**src/rtl/iter_mul_if.sv**
```systemverilog
// Request/response bundle between the EX stage and the iterative multiplier.
// The requester holds start_i high until it has consumed the result.
interface iter_mul_if #(
  parameter int XLEN = 64
);
  logic            start_i;
  logic            annul_i;
  logic            signed1_i;
  logic            signed2_i;
  logic            mul_32_i;
  logic            res_hi_i;
  logic [XLEN-1:0] opdata1_i;
  logic [XLEN-1:0] opdata2_i;
  logic [XLEN-1:0] mul_res_o;
  logic            ready_o;

  modport master (
    output start_i, annul_i, signed1_i, signed2_i, mul_32_i, res_hi_i,
           opdata1_i, opdata2_i,
    input  mul_res_o, ready_o
  );

  modport slave (
    input  start_i, annul_i, signed1_i, signed2_i, mul_32_i, res_hi_i,
           opdata1_i, opdata2_i,
    output mul_res_o, ready_o
  );
endinterface

```
**src/rtl/iter_mul.sv**
```systemverilog
// Iterative radix-2 shift-add multiplier for MUL/MULH/MULHSU/MULHU/MULW.
// Multiplies operand magnitudes one multiplier bit per cycle into a
// double-width accumulator, applies the sign in a single fix-up cycle, and
// holds the selected half until the requester drops start.
module iter_mul #(
  parameter int XLEN = 64
) (
  input  logic        clk,
  input  logic        rst,
  iter_mul_if.slave   bus
);

  localparam int PW   = 2 * XLEN;
  localparam int HALF = XLEN / 2;

  typedef enum logic [1:0] {
    ST_IDLE = 2'd0,
    ST_BUSY = 2'd1,
    ST_FIX  = 2'd2,
    ST_DONE = 2'd3
  } state_t;

  state_t          state_r,  state_nx_s;
  logic [PW-1:0]   acc_r,    acc_nx_s;
  logic [PW-1:0]   mcand_r,  mcand_nx_s;
  logic [XLEN-1:0] mplier_r, mplier_nx_s;
  logic [6:0]      cnt_r,    cnt_nx_s;
  logic            sign_r,   sign_nx_s;
  logic            mul32_r,  mul32_nx_s;
  logic            res_hi_r, res_hi_nx_s;
  logic            ready_r,  ready_nx_s;
  logic [XLEN-1:0] res_r,    res_nx_s;

  logic [XLEN-1:0] mag1_s;
  logic [XLEN-1:0] mag2_s;
  logic            sign_in_s;
  logic [6:0]      last_cnt_s;
  logic [PW-1:0]   prod_s;
  logic [XLEN-1:0] res_sel_s;

  // Absolute value of a two's complement operand when it is flagged signed.
  // The most negative value maps onto itself, read as unsigned 2^(XLEN-1).
  function automatic logic [XLEN-1:0] magnitude(input logic [XLEN-1:0] v,
                                                input logic            s);
    if (s && v[XLEN-1]) begin
      return ~v + {{(XLEN-1){1'b0}}, 1'b1};
    end else begin
      return v;
    end
  endfunction

  // Operand magnitudes and product sign from the live request inputs.
  always_comb begin
    mag1_s    = {XLEN{1'b0}};
    mag2_s    = {XLEN{1'b0}};
    sign_in_s = 1'b0;
    if (bus.mul_32_i) begin
      mag1_s    = {{HALF{1'b0}}, bus.opdata1_i[HALF-1:0]};
      mag2_s    = {{HALF{1'b0}}, bus.opdata2_i[HALF-1:0]};
      sign_in_s = 1'b0;
    end else begin
      mag1_s    = magnitude(bus.opdata1_i, bus.signed1_i);
      mag2_s    = magnitude(bus.opdata2_i, bus.signed2_i);
      sign_in_s = (bus.signed1_i & bus.opdata1_i[XLEN-1]) ^
                  (bus.signed2_i & bus.opdata2_i[XLEN-1]);
    end
  end

  // Sign-corrected product and the half of it the instruction asked for.
  always_comb begin
    prod_s     = {PW{1'b0}};
    res_sel_s  = {XLEN{1'b0}};
    last_cnt_s = mul32_r ? 7'd31 : 7'd63;
    if (sign_r) begin
      prod_s = ~acc_r + {{(PW-1){1'b0}}, 1'b1};
    end else begin
      prod_s = acc_r;
    end
    if (mul32_r) begin
      res_sel_s = {{HALF{prod_s[HALF-1]}}, prod_s[HALF-1:0]};
    end else if (res_hi_r) begin
      res_sel_s = prod_s[PW-1:XLEN];
    end else begin
      res_sel_s = prod_s[XLEN-1:0];
    end
  end

  // Next-state and next-datapath values for the sequencing FSM.
  always_comb begin
    state_nx_s  = state_r;
    acc_nx_s    = acc_r;
    mcand_nx_s  = mcand_r;
    mplier_nx_s = mplier_r;
    cnt_nx_s    = cnt_r;
    sign_nx_s   = sign_r;
    mul32_nx_s  = mul32_r;
    res_hi_nx_s = res_hi_r;
    ready_nx_s  = ready_r;
    res_nx_s    = res_r;
    case (state_r)
      ST_IDLE: begin
        ready_nx_s = 1'b0;
        res_nx_s   = {XLEN{1'b0}};
        if (bus.start_i && !bus.annul_i) begin
          mcand_nx_s  = {{XLEN{1'b0}}, mag1_s};
          mplier_nx_s = mag2_s;
          sign_nx_s   = sign_in_s;
          mul32_nx_s  = bus.mul_32_i;
          res_hi_nx_s = bus.res_hi_i;
          acc_nx_s    = {PW{1'b0}};
          cnt_nx_s    = 7'd0;
          if ((mag1_s == {XLEN{1'b0}}) || (mag2_s == {XLEN{1'b0}})) begin
            // A zero operand makes the product zero: skip the iterations.
            state_nx_s = ST_DONE;
            ready_nx_s = 1'b1;
            res_nx_s   = {XLEN{1'b0}};
          end else begin
            state_nx_s = ST_BUSY;
          end
        end else begin
          state_nx_s = ST_IDLE;
        end
      end
      ST_BUSY: begin
        if (bus.annul_i) begin
          state_nx_s = ST_IDLE;
          ready_nx_s = 1'b0;
          res_nx_s   = {XLEN{1'b0}};
        end else begin
          if (mplier_r[0]) begin
            acc_nx_s = acc_r + mcand_r;
          end else begin
            acc_nx_s = acc_r;
          end
          mcand_nx_s  = {mcand_r[PW-2:0], 1'b0};
          mplier_nx_s = {1'b0, mplier_r[XLEN-1:1]};
          cnt_nx_s    = cnt_r + 7'd1;
          if (cnt_r == last_cnt_s) begin
            state_nx_s = ST_FIX;
          end else begin
            state_nx_s = ST_BUSY;
          end
        end
      end
      ST_FIX: begin
        if (bus.annul_i) begin
          state_nx_s = ST_IDLE;
          ready_nx_s = 1'b0;
          res_nx_s   = {XLEN{1'b0}};
        end else begin
          state_nx_s = ST_DONE;
          ready_nx_s = 1'b1;
          res_nx_s   = res_sel_s;
        end
      end
      ST_DONE: begin
        // Flush has no effect here: the result is already committed.
        if (!bus.start_i) begin
          state_nx_s = ST_IDLE;
          ready_nx_s = 1'b0;
          res_nx_s   = {XLEN{1'b0}};
        end else begin
          state_nx_s = ST_DONE;
        end
      end
      default: begin
        state_nx_s = ST_IDLE;
        ready_nx_s = 1'b0;
        res_nx_s   = {XLEN{1'b0}};
      end
    endcase
  end

  // FSM state register.
  always_ff @(posedge clk) begin
    if (rst) begin
      state_r <= ST_IDLE;
    end else begin
      state_r <= state_nx_s;
    end
  end

  // Datapath and registered output register.
  always_ff @(posedge clk) begin
    if (rst) begin
      acc_r    <= {PW{1'b0}};
      mcand_r  <= {PW{1'b0}};
      mplier_r <= {XLEN{1'b0}};
      cnt_r    <= 7'd0;
      sign_r   <= 1'b0;
      mul32_r  <= 1'b0;
      res_hi_r <= 1'b0;
      ready_r  <= 1'b0;
      res_r    <= {XLEN{1'b0}};
    end else begin
      acc_r    <= acc_nx_s;
      mcand_r  <= mcand_nx_s;
      mplier_r <= mplier_nx_s;
      cnt_r    <= cnt_nx_s;
      sign_r   <= sign_nx_s;
      mul32_r  <= mul32_nx_s;
      res_hi_r <= res_hi_nx_s;
      ready_r  <= ready_nx_s;
      res_r    <= res_nx_s;
    end
  end

  assign bus.ready_o   = ready_r;
  assign bus.mul_res_o = res_r;

endmodule

```
**src/flat_wrapper.sv**
```systemverilog
// flat-port wrapper written by rule: the top's interface ports become plain ports
module iter_mul_flat 
#(
  parameter int XLEN = 64
)
  (clk, rst, bus_start_i, bus_annul_i, bus_signed1_i, bus_signed2_i, bus_mul_32_i, bus_res_hi_i, bus_opdata1_i, bus_opdata2_i, bus_mul_res_o, bus_ready_o);
  iter_mul_if #(.XLEN(XLEN)) bus_i ();
  input  logic clk;
  input  logic rst;
  input wire logic [$bits(bus_i.start_i)-1:0] bus_start_i;
  input wire logic [$bits(bus_i.annul_i)-1:0] bus_annul_i;
  input wire logic [$bits(bus_i.signed1_i)-1:0] bus_signed1_i;
  input wire logic [$bits(bus_i.signed2_i)-1:0] bus_signed2_i;
  input wire logic [$bits(bus_i.mul_32_i)-1:0] bus_mul_32_i;
  input wire logic [$bits(bus_i.res_hi_i)-1:0] bus_res_hi_i;
  input wire logic [$bits(bus_i.opdata1_i)-1:0] bus_opdata1_i;
  input wire logic [$bits(bus_i.opdata2_i)-1:0] bus_opdata2_i;
  output wire logic [$bits(bus_i.mul_res_o)-1:0] bus_mul_res_o;
  output wire logic [$bits(bus_i.ready_o)-1:0] bus_ready_o;
  assign bus_i.start_i = bus_start_i;
  assign bus_i.annul_i = bus_annul_i;
  assign bus_i.signed1_i = bus_signed1_i;
  assign bus_i.signed2_i = bus_signed2_i;
  assign bus_i.mul_32_i = bus_mul_32_i;
  assign bus_i.res_hi_i = bus_res_hi_i;
  assign bus_i.opdata1_i = bus_opdata1_i;
  assign bus_i.opdata2_i = bus_opdata2_i;
  assign bus_mul_res_o = bus_i.mul_res_o;
  assign bus_ready_o = bus_i.ready_o;
  iter_mul #(.XLEN(XLEN)) u_core (.clk(clk), .rst(rst), .bus(bus_i));
endmodule
```
**config.mk**
```make
export PLATFORM = ihp-sg13g2
export DESIGN_NAME = iter_mul_flat
export DESIGN_NICKNAME = d
export VERILOG_FILES = /design/src/rtl/iter_mul_if.sv /design/src/rtl/iter_mul.sv /design/src/flat_wrapper.sv
export SDC_FILE = /design/constraint.sdc
export NUM_CORES = 2
export LEC_CHECK = 0
export BUFFER_PORTS_ARGS = -buffer_cell sg13g2_buf_2
export CORE_UTILIZATION = 55
export DETAILED_ROUTE_END_ITERATION = 8
export GPL_TIMING_DRIVEN = 1
export PLACE_DENSITY_LB_ADDON = 0.2
export SLEW_MARGIN = 30
export SYNTH_ARGS = -nofsm -noshare
export SYNTH_HDL_FRONTEND = slang
export SYNTH_SLANG_ARGS = --single-unit
```
**constraint.sdc**
```tcl
create_clock -name clk -period 3.98 [get_ports clk]
set_input_delay 0.796 -clock clk [delete_from_list [all_inputs] [get_ports clk]]
set_output_delay 0.796 -clock clk [all_outputs]
set_load 0.1 [all_outputs]
```
; ---- Word level (Yosys, flattened, before mapping)
; Index checks and enable logic that the tools add are counted.
[classes]
addsub = 5
n_eq_ne = 9
mux = 39
n_bitwise = 6
n_reduce_logical = 13
[op_table]
columns = op, n
row1 = $mux 128, 6
row2 = $mux 64, 11
row3 = $pmux 128 s2, 2
row4 = $pmux 64 s4, 1
row5 = $add 128x1->128 const B, 1
row6 = $add 128x128->128, 1
row7 = $add 64x1->64 const B, 2
row8 = $logic_not 64->1, 2
row9 = $not 128->128, 1
row10 = $not 64->64, 2
row11 = $pmux 64 s2, 1
row12 = $mux 7, 2
row13 = $pmux 7 s2, 1
row14 = $mux 2, 6
row15 = $pmux 2 s4, 1
row16 = $add 7x1->7 const B, 1
row17 = $eq 7x7->1, 1
row18 = $mux 1, 6
row19 = $mux 6, 1
row20 = $ne 2x2->1 const B, 3
row21 = $eq 2x2->1 const B, 2
row22 = $ne 2x1->1 const B, 2
row23 = $pmux 1 s4, 1
row24 = $reduce_and 2->1, 2
row25 = other kinds (10), 13
[word_totals]
register_bits = 397
inputBits = 136
output_inout_bits = 65
word_cells = 82

; ---- Logic depth before layout (Yosys ltp)
[logic_depth]
ltp_word = 9
mapped_depth = 26
depth_no_buf = 17

; ---- Least setup slack after synthesis
; Ideal clock, no wire load.
[synth_timing]
kind = input port to flip-flop
start = in bus_opdata2_i[1]
end = reg u_core.ready_r (netlist: u_core.bus.ready_o)
setup_time_ps = 119
t_arrival_ps = 3356
required_ps = 3861
path_slack_ps = 505
cell_stages = 24
n_path_buf = 7
cell_sequence = buf_2 > nor4_1 > and4_1 > buf_2 > nand3b_1 > buf_2 > or4_1 > buf_4 > or4_1 > buf_4 > nor3_1 > buf_2 > and4_1 > nor2b_1 > nand3_1 > nor2_2 > nand2b_2 > and2_1 > buf_1 > nand3_1 > o21ai_1 > nand4_1 > nand3_1 > or2_1
[synth_via]
elab_chain_cells = 9
[synth_lines]
columns = item, line_no
row1 = from (decl), flat_wrapper.sv:17  ; input wire logic [$bits(bus_i.opdata2_i)-1:0] bus_opdata2_i;
row2 = $not 64->64, iter_mul.sv:46  ; return ~v + {{(XLEN-1){1'b0}}, 1'b1};
row3 = $add 64x1->64, iter_mul.sv:46
row4 = $mux 64, iter_mul.sv:45  ; if (s && v[XLEN-1]) begin
row5 = $mux 64 *, iter_mul.sv:57  ; if (bus.mul_32_i) begin
row6 = $logic_not 64->1 *, iter_mul.sv:112  ; if ((mag1_s == {XLEN{1'b0}}) || (mag2_s == {XLEN{1'b0}})) begin
row7 = $logic_or 1x1->1 *, iter_mul.sv:112
row8 = $mux 1 *, iter_mul.sv:112
row9 = $mux 1 *, iter_mul.sv:104  ; if (bus.start_i && !bus.annul_i) begin
row10 = $pmux 1 s4 *, iter_mul.sv:100  ; case (state_r)
row11 = to (signal assigned), iter_mul.sv:203  ; ready_r <= ready_nx_s;
row12 = to (decl), iter_mul.sv:31  ; logic ready_r, ready_nx_s;
; Every way passes the cells marked *; elsewhere a longest branch is shown, timed or not.
; A chain may end at the register's enable or synchronous reset.

; ---- Worst setup path in the final report
[layout_timing]
start = reg u_core.acc_r[0]
end = reg u_core.res_r[44] (netlist: u_core.bus.mul_res_o[44])
[layout_via]
elab_chain_cells = 7
[layout_lines]
columns = item, line_no
row1 = from (decl), iter_mul.sv:24  ; logic [PW-1:0] acc_r, acc_nx_s;
row2 = from (signal assigned), iter_mul.sv:186  ; acc_r <= {PW{1'b0}};
row3 = from (signal assigned), iter_mul.sv:196  ; acc_r <= acc_nx_s;
row4 = $not 128->128 *, iter_mul.sv:75  ; prod_s = ~acc_r + {{(PW-1){1'b0}}, 1'b1};
row5 = $add 128x1->128 *, iter_mul.sv:75
row6 = $mux 128 *, iter_mul.sv:74  ; if (sign_r) begin
row7 = $mux 64, iter_mul.sv:81  ; end else if (res_hi_r) begin
row8 = $mux 64 *, iter_mul.sv:79  ; if (mul32_r) begin
row9 = $mux 64 *, iter_mul.sv:146  ; if (bus.annul_i) begin
row10 = $pmux 64 s4 *, iter_mul.sv:100
row11 = to (signal assigned), iter_mul.sv:194  ; res_r <= {XLEN{1'b0}};
row12 = to (signal assigned), iter_mul.sv:204  ; res_r <= res_nx_s;
row13 = to (decl), iter_mul.sv:32  ; logic [XLEN-1:0] res_r, res_nx_s;
; Marks and branches as above.

==> key figures <==
Routing
  – Vias: 35,680
  – Total Routed Length: 150.5 mm
  – DRT antenna net count: 0
  – # DRC: 0
  – Vias per cell: 6.424
  – DR iter-0 viols: 2,313
  – WL/cell: 27.10 um
  – DRT Pass-1 Iters: 5

Run
  – Max-cap viol count: 0

Pwr
  – Sequential power share: 0.562
  – Combinational power share: 0.065
  – Leakage: 2977 nW
  – Sw Share: 0.1779
  – PD cells: 143.4 nW/um^2
  – Peak supply drop: 5393 uV
  – Internal Pwr Total: 8.090 mW
  – Clk pwr share: 0.373
  – Psw: 1.752 mW

CTS
  – Worst-path clk slew: 0.03 ns
  – Max Root-Sink Buffers: 3
  – TritonCTS sink count: 397
  – Post-cts sizing count: 0
  – Worst-skew pair later-pin latency: 0.31 ns
  – TritonCTS buffer count: 59
  – Hold buffers post-CTS: 0
  – H-tree depth: 3
  – CTS tree: built
  – Post-CTS Setup Repair Bufs: 0
  – CTS Root Cell: buf_16

Setup path
  – Crit-path max FO: 7
  – Critical path's largest stage delay: 0.32 ns
  – Kind of critical path: register to register
  – Crit-path most repeated cell: nor3_1
  – Critical-path top delay cell: or4_1
  – Endpoint class of the critical path: register
  – Reg2reg setup slack: 0.35 ns
  – Crit path cell chain: or4_1 > or4_1 > nor4_2 > buf_2 > nand3_1 > or2_1 > nor3_1 > nand3_1 > nor2_1 > nand2_1 > nor3_1 > nor3_1 > o21ai_1 > nand4_1 > a22oi_1 > nor2_1
  – Worst path arrival time: 3.81 ns
  – Required time of the critical path: 4.16 ns
  – Reg2reg start: u_core.acc_r[0]$_SDFFE_PP0P_
  – Crit path to: u_core.bus.mul_res_o[44]$_SDFFE_PP0P_
  – Startpoint types: register
  – Setup crit start: u_core.acc_r[0]$_SDFFE_PP0P_
  – RR Endpoint: u_core.bus.mul_res_o[44]$_SDFFE_PP0P_
  – R2r worst-path depth: 16

STA
  – RSZ-0062 raised after global routing: false
  – Setup TNS: 0 ns
  – Slew headroom: 0.7821
  – Hold Violations, Final: 0
  – Max-slew violations: 0
  – Max-fanout violation count: 0
  – Fmax: 275.2 MHz
  – Setup-failing EPs final: 0
  – Final setup skew: 0.01211 ns
  – Tightest Pin Transition: 0.5463 ns
  – Crit share post-route: 0.9129
  – Crit path time final: 3.633 ns

Synthesis
  – Mapped Cells: 5,074
  – Synth Register Bits: 397
  – Synth Flop Type: dfrbpq_1
  – Synthesized area: 62,650 sq um
  – Count leader, synth: nor2_1
  – Post-synth top area cell: dfrbpq_1
  – Most frequent cells after synthesis: 728 x nor2_1, 574 x buf_1, 536 x o21ai_1
  – Avg Cell Area, Syn: 12.35 sq um
  – Sequential fraction of the synthesis area: 0.3105
  – Yosys top cell area share: 0.3105
  – Netlist cell types: 36
  – Yosys Warn Count: 1
  – Synth area leaders: dfrbpq_1 31%, nor2_1 8.4%, o21ai_1 7.8%

Layout
  – # diodes: 0
  – Final Util: 0.6127
  – Share of cells above drive strength 1: 0.05311
  – Nets@finish: 5,685
  – Area grow syn2layout: 9.618%
  – Fillcell total: 6,314

GRT
  – Total grt overflow: 0
  – First-pass GRT wire length: 230.0 mm
  – Vias in the first global route: 34,730
  – GRT Total Usage: 0.1375
  – Largest net degree at the start of global routing: 9
  – Initial antenna violation count: 0

Worst hold path
  – Min-delay worst type: register to register

Floorplanning
  – I/O pin total: 201
  – Die Wd: 372.5 um
  – Die area: 138,800 sq um
  – Core area: 112,100 sq um
  – Num tapcells: 0
  – Std cell rows: 88
  – Initial core utilization: 0.5590
  – Die H: 372.5 um

Status
  – Status: complete, no violations

Placed design
  – Port buffer count: 200
  – DPL Wire Length: 122.6 mm
  – RD Place Congestion: 0.5636
-- metrics by stage --
| stage | instance area (sq um) | setup slack, ns | power (mW) | cells | hold WS [ns] |
|---|---|---|---|---|---|
| 2_1_floorplan | 65530 | 0.5048 | 6.003 | 5470 | 0.2784 |
| 3_3_place_gp | 65700 | 0.1392 | 6.192 | 5488 | 0.2742 |
| 3_5_place_dp | 65700 | 0.08387 | 6.202 | 5488 | 0.2811 |
| 4_1_cts | 68680 | 0.4467 | 9.842 | 5554 | 0.2886 |
| 5_1_grt | 68680 | 0.1472 | 10.08 | 5554 | 0.3027 |
| 6_report | 68680 | 0.3468 | 9.845 | 5554 | 0.2848 |
-- power by group through the flow --
stage	Combinational, mW	Clock (mW)	Sequential, mW
after CTS	0.630	3.68	5.53
after global placement	0.619	0	5.57
after floorplan	0.463	0	5.54
after global routing	0.717	3.83	5.53
final	0.645	3.67	5.53
after detailed placement	0.628	0	5.57
-- cell type report --
cell class	instances	area [sq um]	share of cell area
flip-flops and latches	397	19450	0.2832
tie cells	397	2881	0.04195
repair buffers	690	5418	0.07889
clock buffers	66	2972	0.04327
inverters	128	696.7	0.01015
multi-input cells	3876	37260	0.5425
-- state kept, by name, summed over array words and instances, names as in the netlist --
signal                flops
u_core.state_r            2
u_core.mplier_r          64
u_core.sign_r             1
u_core.res_hi_r           1
u_core.bus.ready_o        1
u_core.cnt_r              7
u_core.mul32_r            1
u_core.bus.mul_res_o     64
u_core.acc_r            128
u_core.mcand_r          128
-- cells by family after synthesis --
logic type,count (synthesis),share of synthesized area
compound gates,1430,0.2289
xor+xnor,383,0.08875
buf+inv,800,0.09475
flops,397,0.3105
mux,13,0.003766
other cells,1,0.0001159
simple gates,2050,0.2733
-- critical path: cells and delay by family (launching register included) --
kind / cells / cell delay [ns]
buffers and inverters: 1 / 0.21
AO/OA/AOI/OAI: 2 / 0.25
AND/OR/NAND/NOR: 13 / 2.81
flip-flops: 1 / 0.24
-- layer usage --
layer	vias up	track usage	routed length (um)
Metal5	-	0.0004204	257
Metal4	28	0.003512	8424
Metal3	1299	0.2397	71710
Metal2	16250	0.3119	70090
Metal1	18100	-	-
-- cells in the final DEF (no fill, tap or decap) --
cell      count
nand3_1     110
or3_1        18
tiehi       397
nand3b_1     21
and2_1       94
nand2b_2      1
nor3_2        2
buf_16       65
a221oi_1     80
nor4_1       72
dfrbpq_1    397
a22oi_1     352
or2_1       103
buf_8         1
nand2b_1     85
nand2_2       1
and3_1       24
mux2_1       13
or4_1        26
nand4_1      26
inv_1       128
nor4_2        6
nor3_1      168
nor2b_1      51
xor2_1      137
o21ai_1     536
buf_2       210
buf_4         4
nand2_1     495
a21oi_2       2
nor2_2        3
xnor2_1     246
and4_1       16
buf_1       476
a21o_1       80
a21oi_1     380
nor2_1      728
-- worst min-delay path by stage --
| stage | from | end | slack [ns] | cells past startpoint |
|---|---|---|---|---|
| after global routing | u_core.bus.mul_res_o[57]$_SDFFE_PP0P_ | u_core.bus.mul_res_o[57]$_SDFFE_PP0P_ | 0.30 | 2 |
| after floorplan | u_core.mplier_r[63]$_SDFFE_PP0P_ | u_core.mplier_r[63]$_SDFFE_PP0P_ | 0.28 | 2 |
| after detailed placement | u_core.bus.mul_res_o[43]$_SDFFE_PP0P_ | u_core.bus.mul_res_o[43]$_SDFFE_PP0P_ | 0.28 | 2 |
| final | u_core.bus.mul_res_o[43]$_SDFFE_PP0P_ | u_core.bus.mul_res_o[43]$_SDFFE_PP0P_ | 0.28 | 2 |
| after global placement | u_core.bus.mul_res_o[43]$_SDFFE_PP0P_ | u_core.bus.mul_res_o[43]$_SDFFE_PP0P_ | 0.27 | 2 |
| after CTS | u_core.bus.mul_res_o[43]$_SDFFE_PP0P_ | u_core.bus.mul_res_o[43]$_SDFFE_PP0P_ | 0.29 | 2 |
Note: power is estimated with default switching activity, not from simulation.
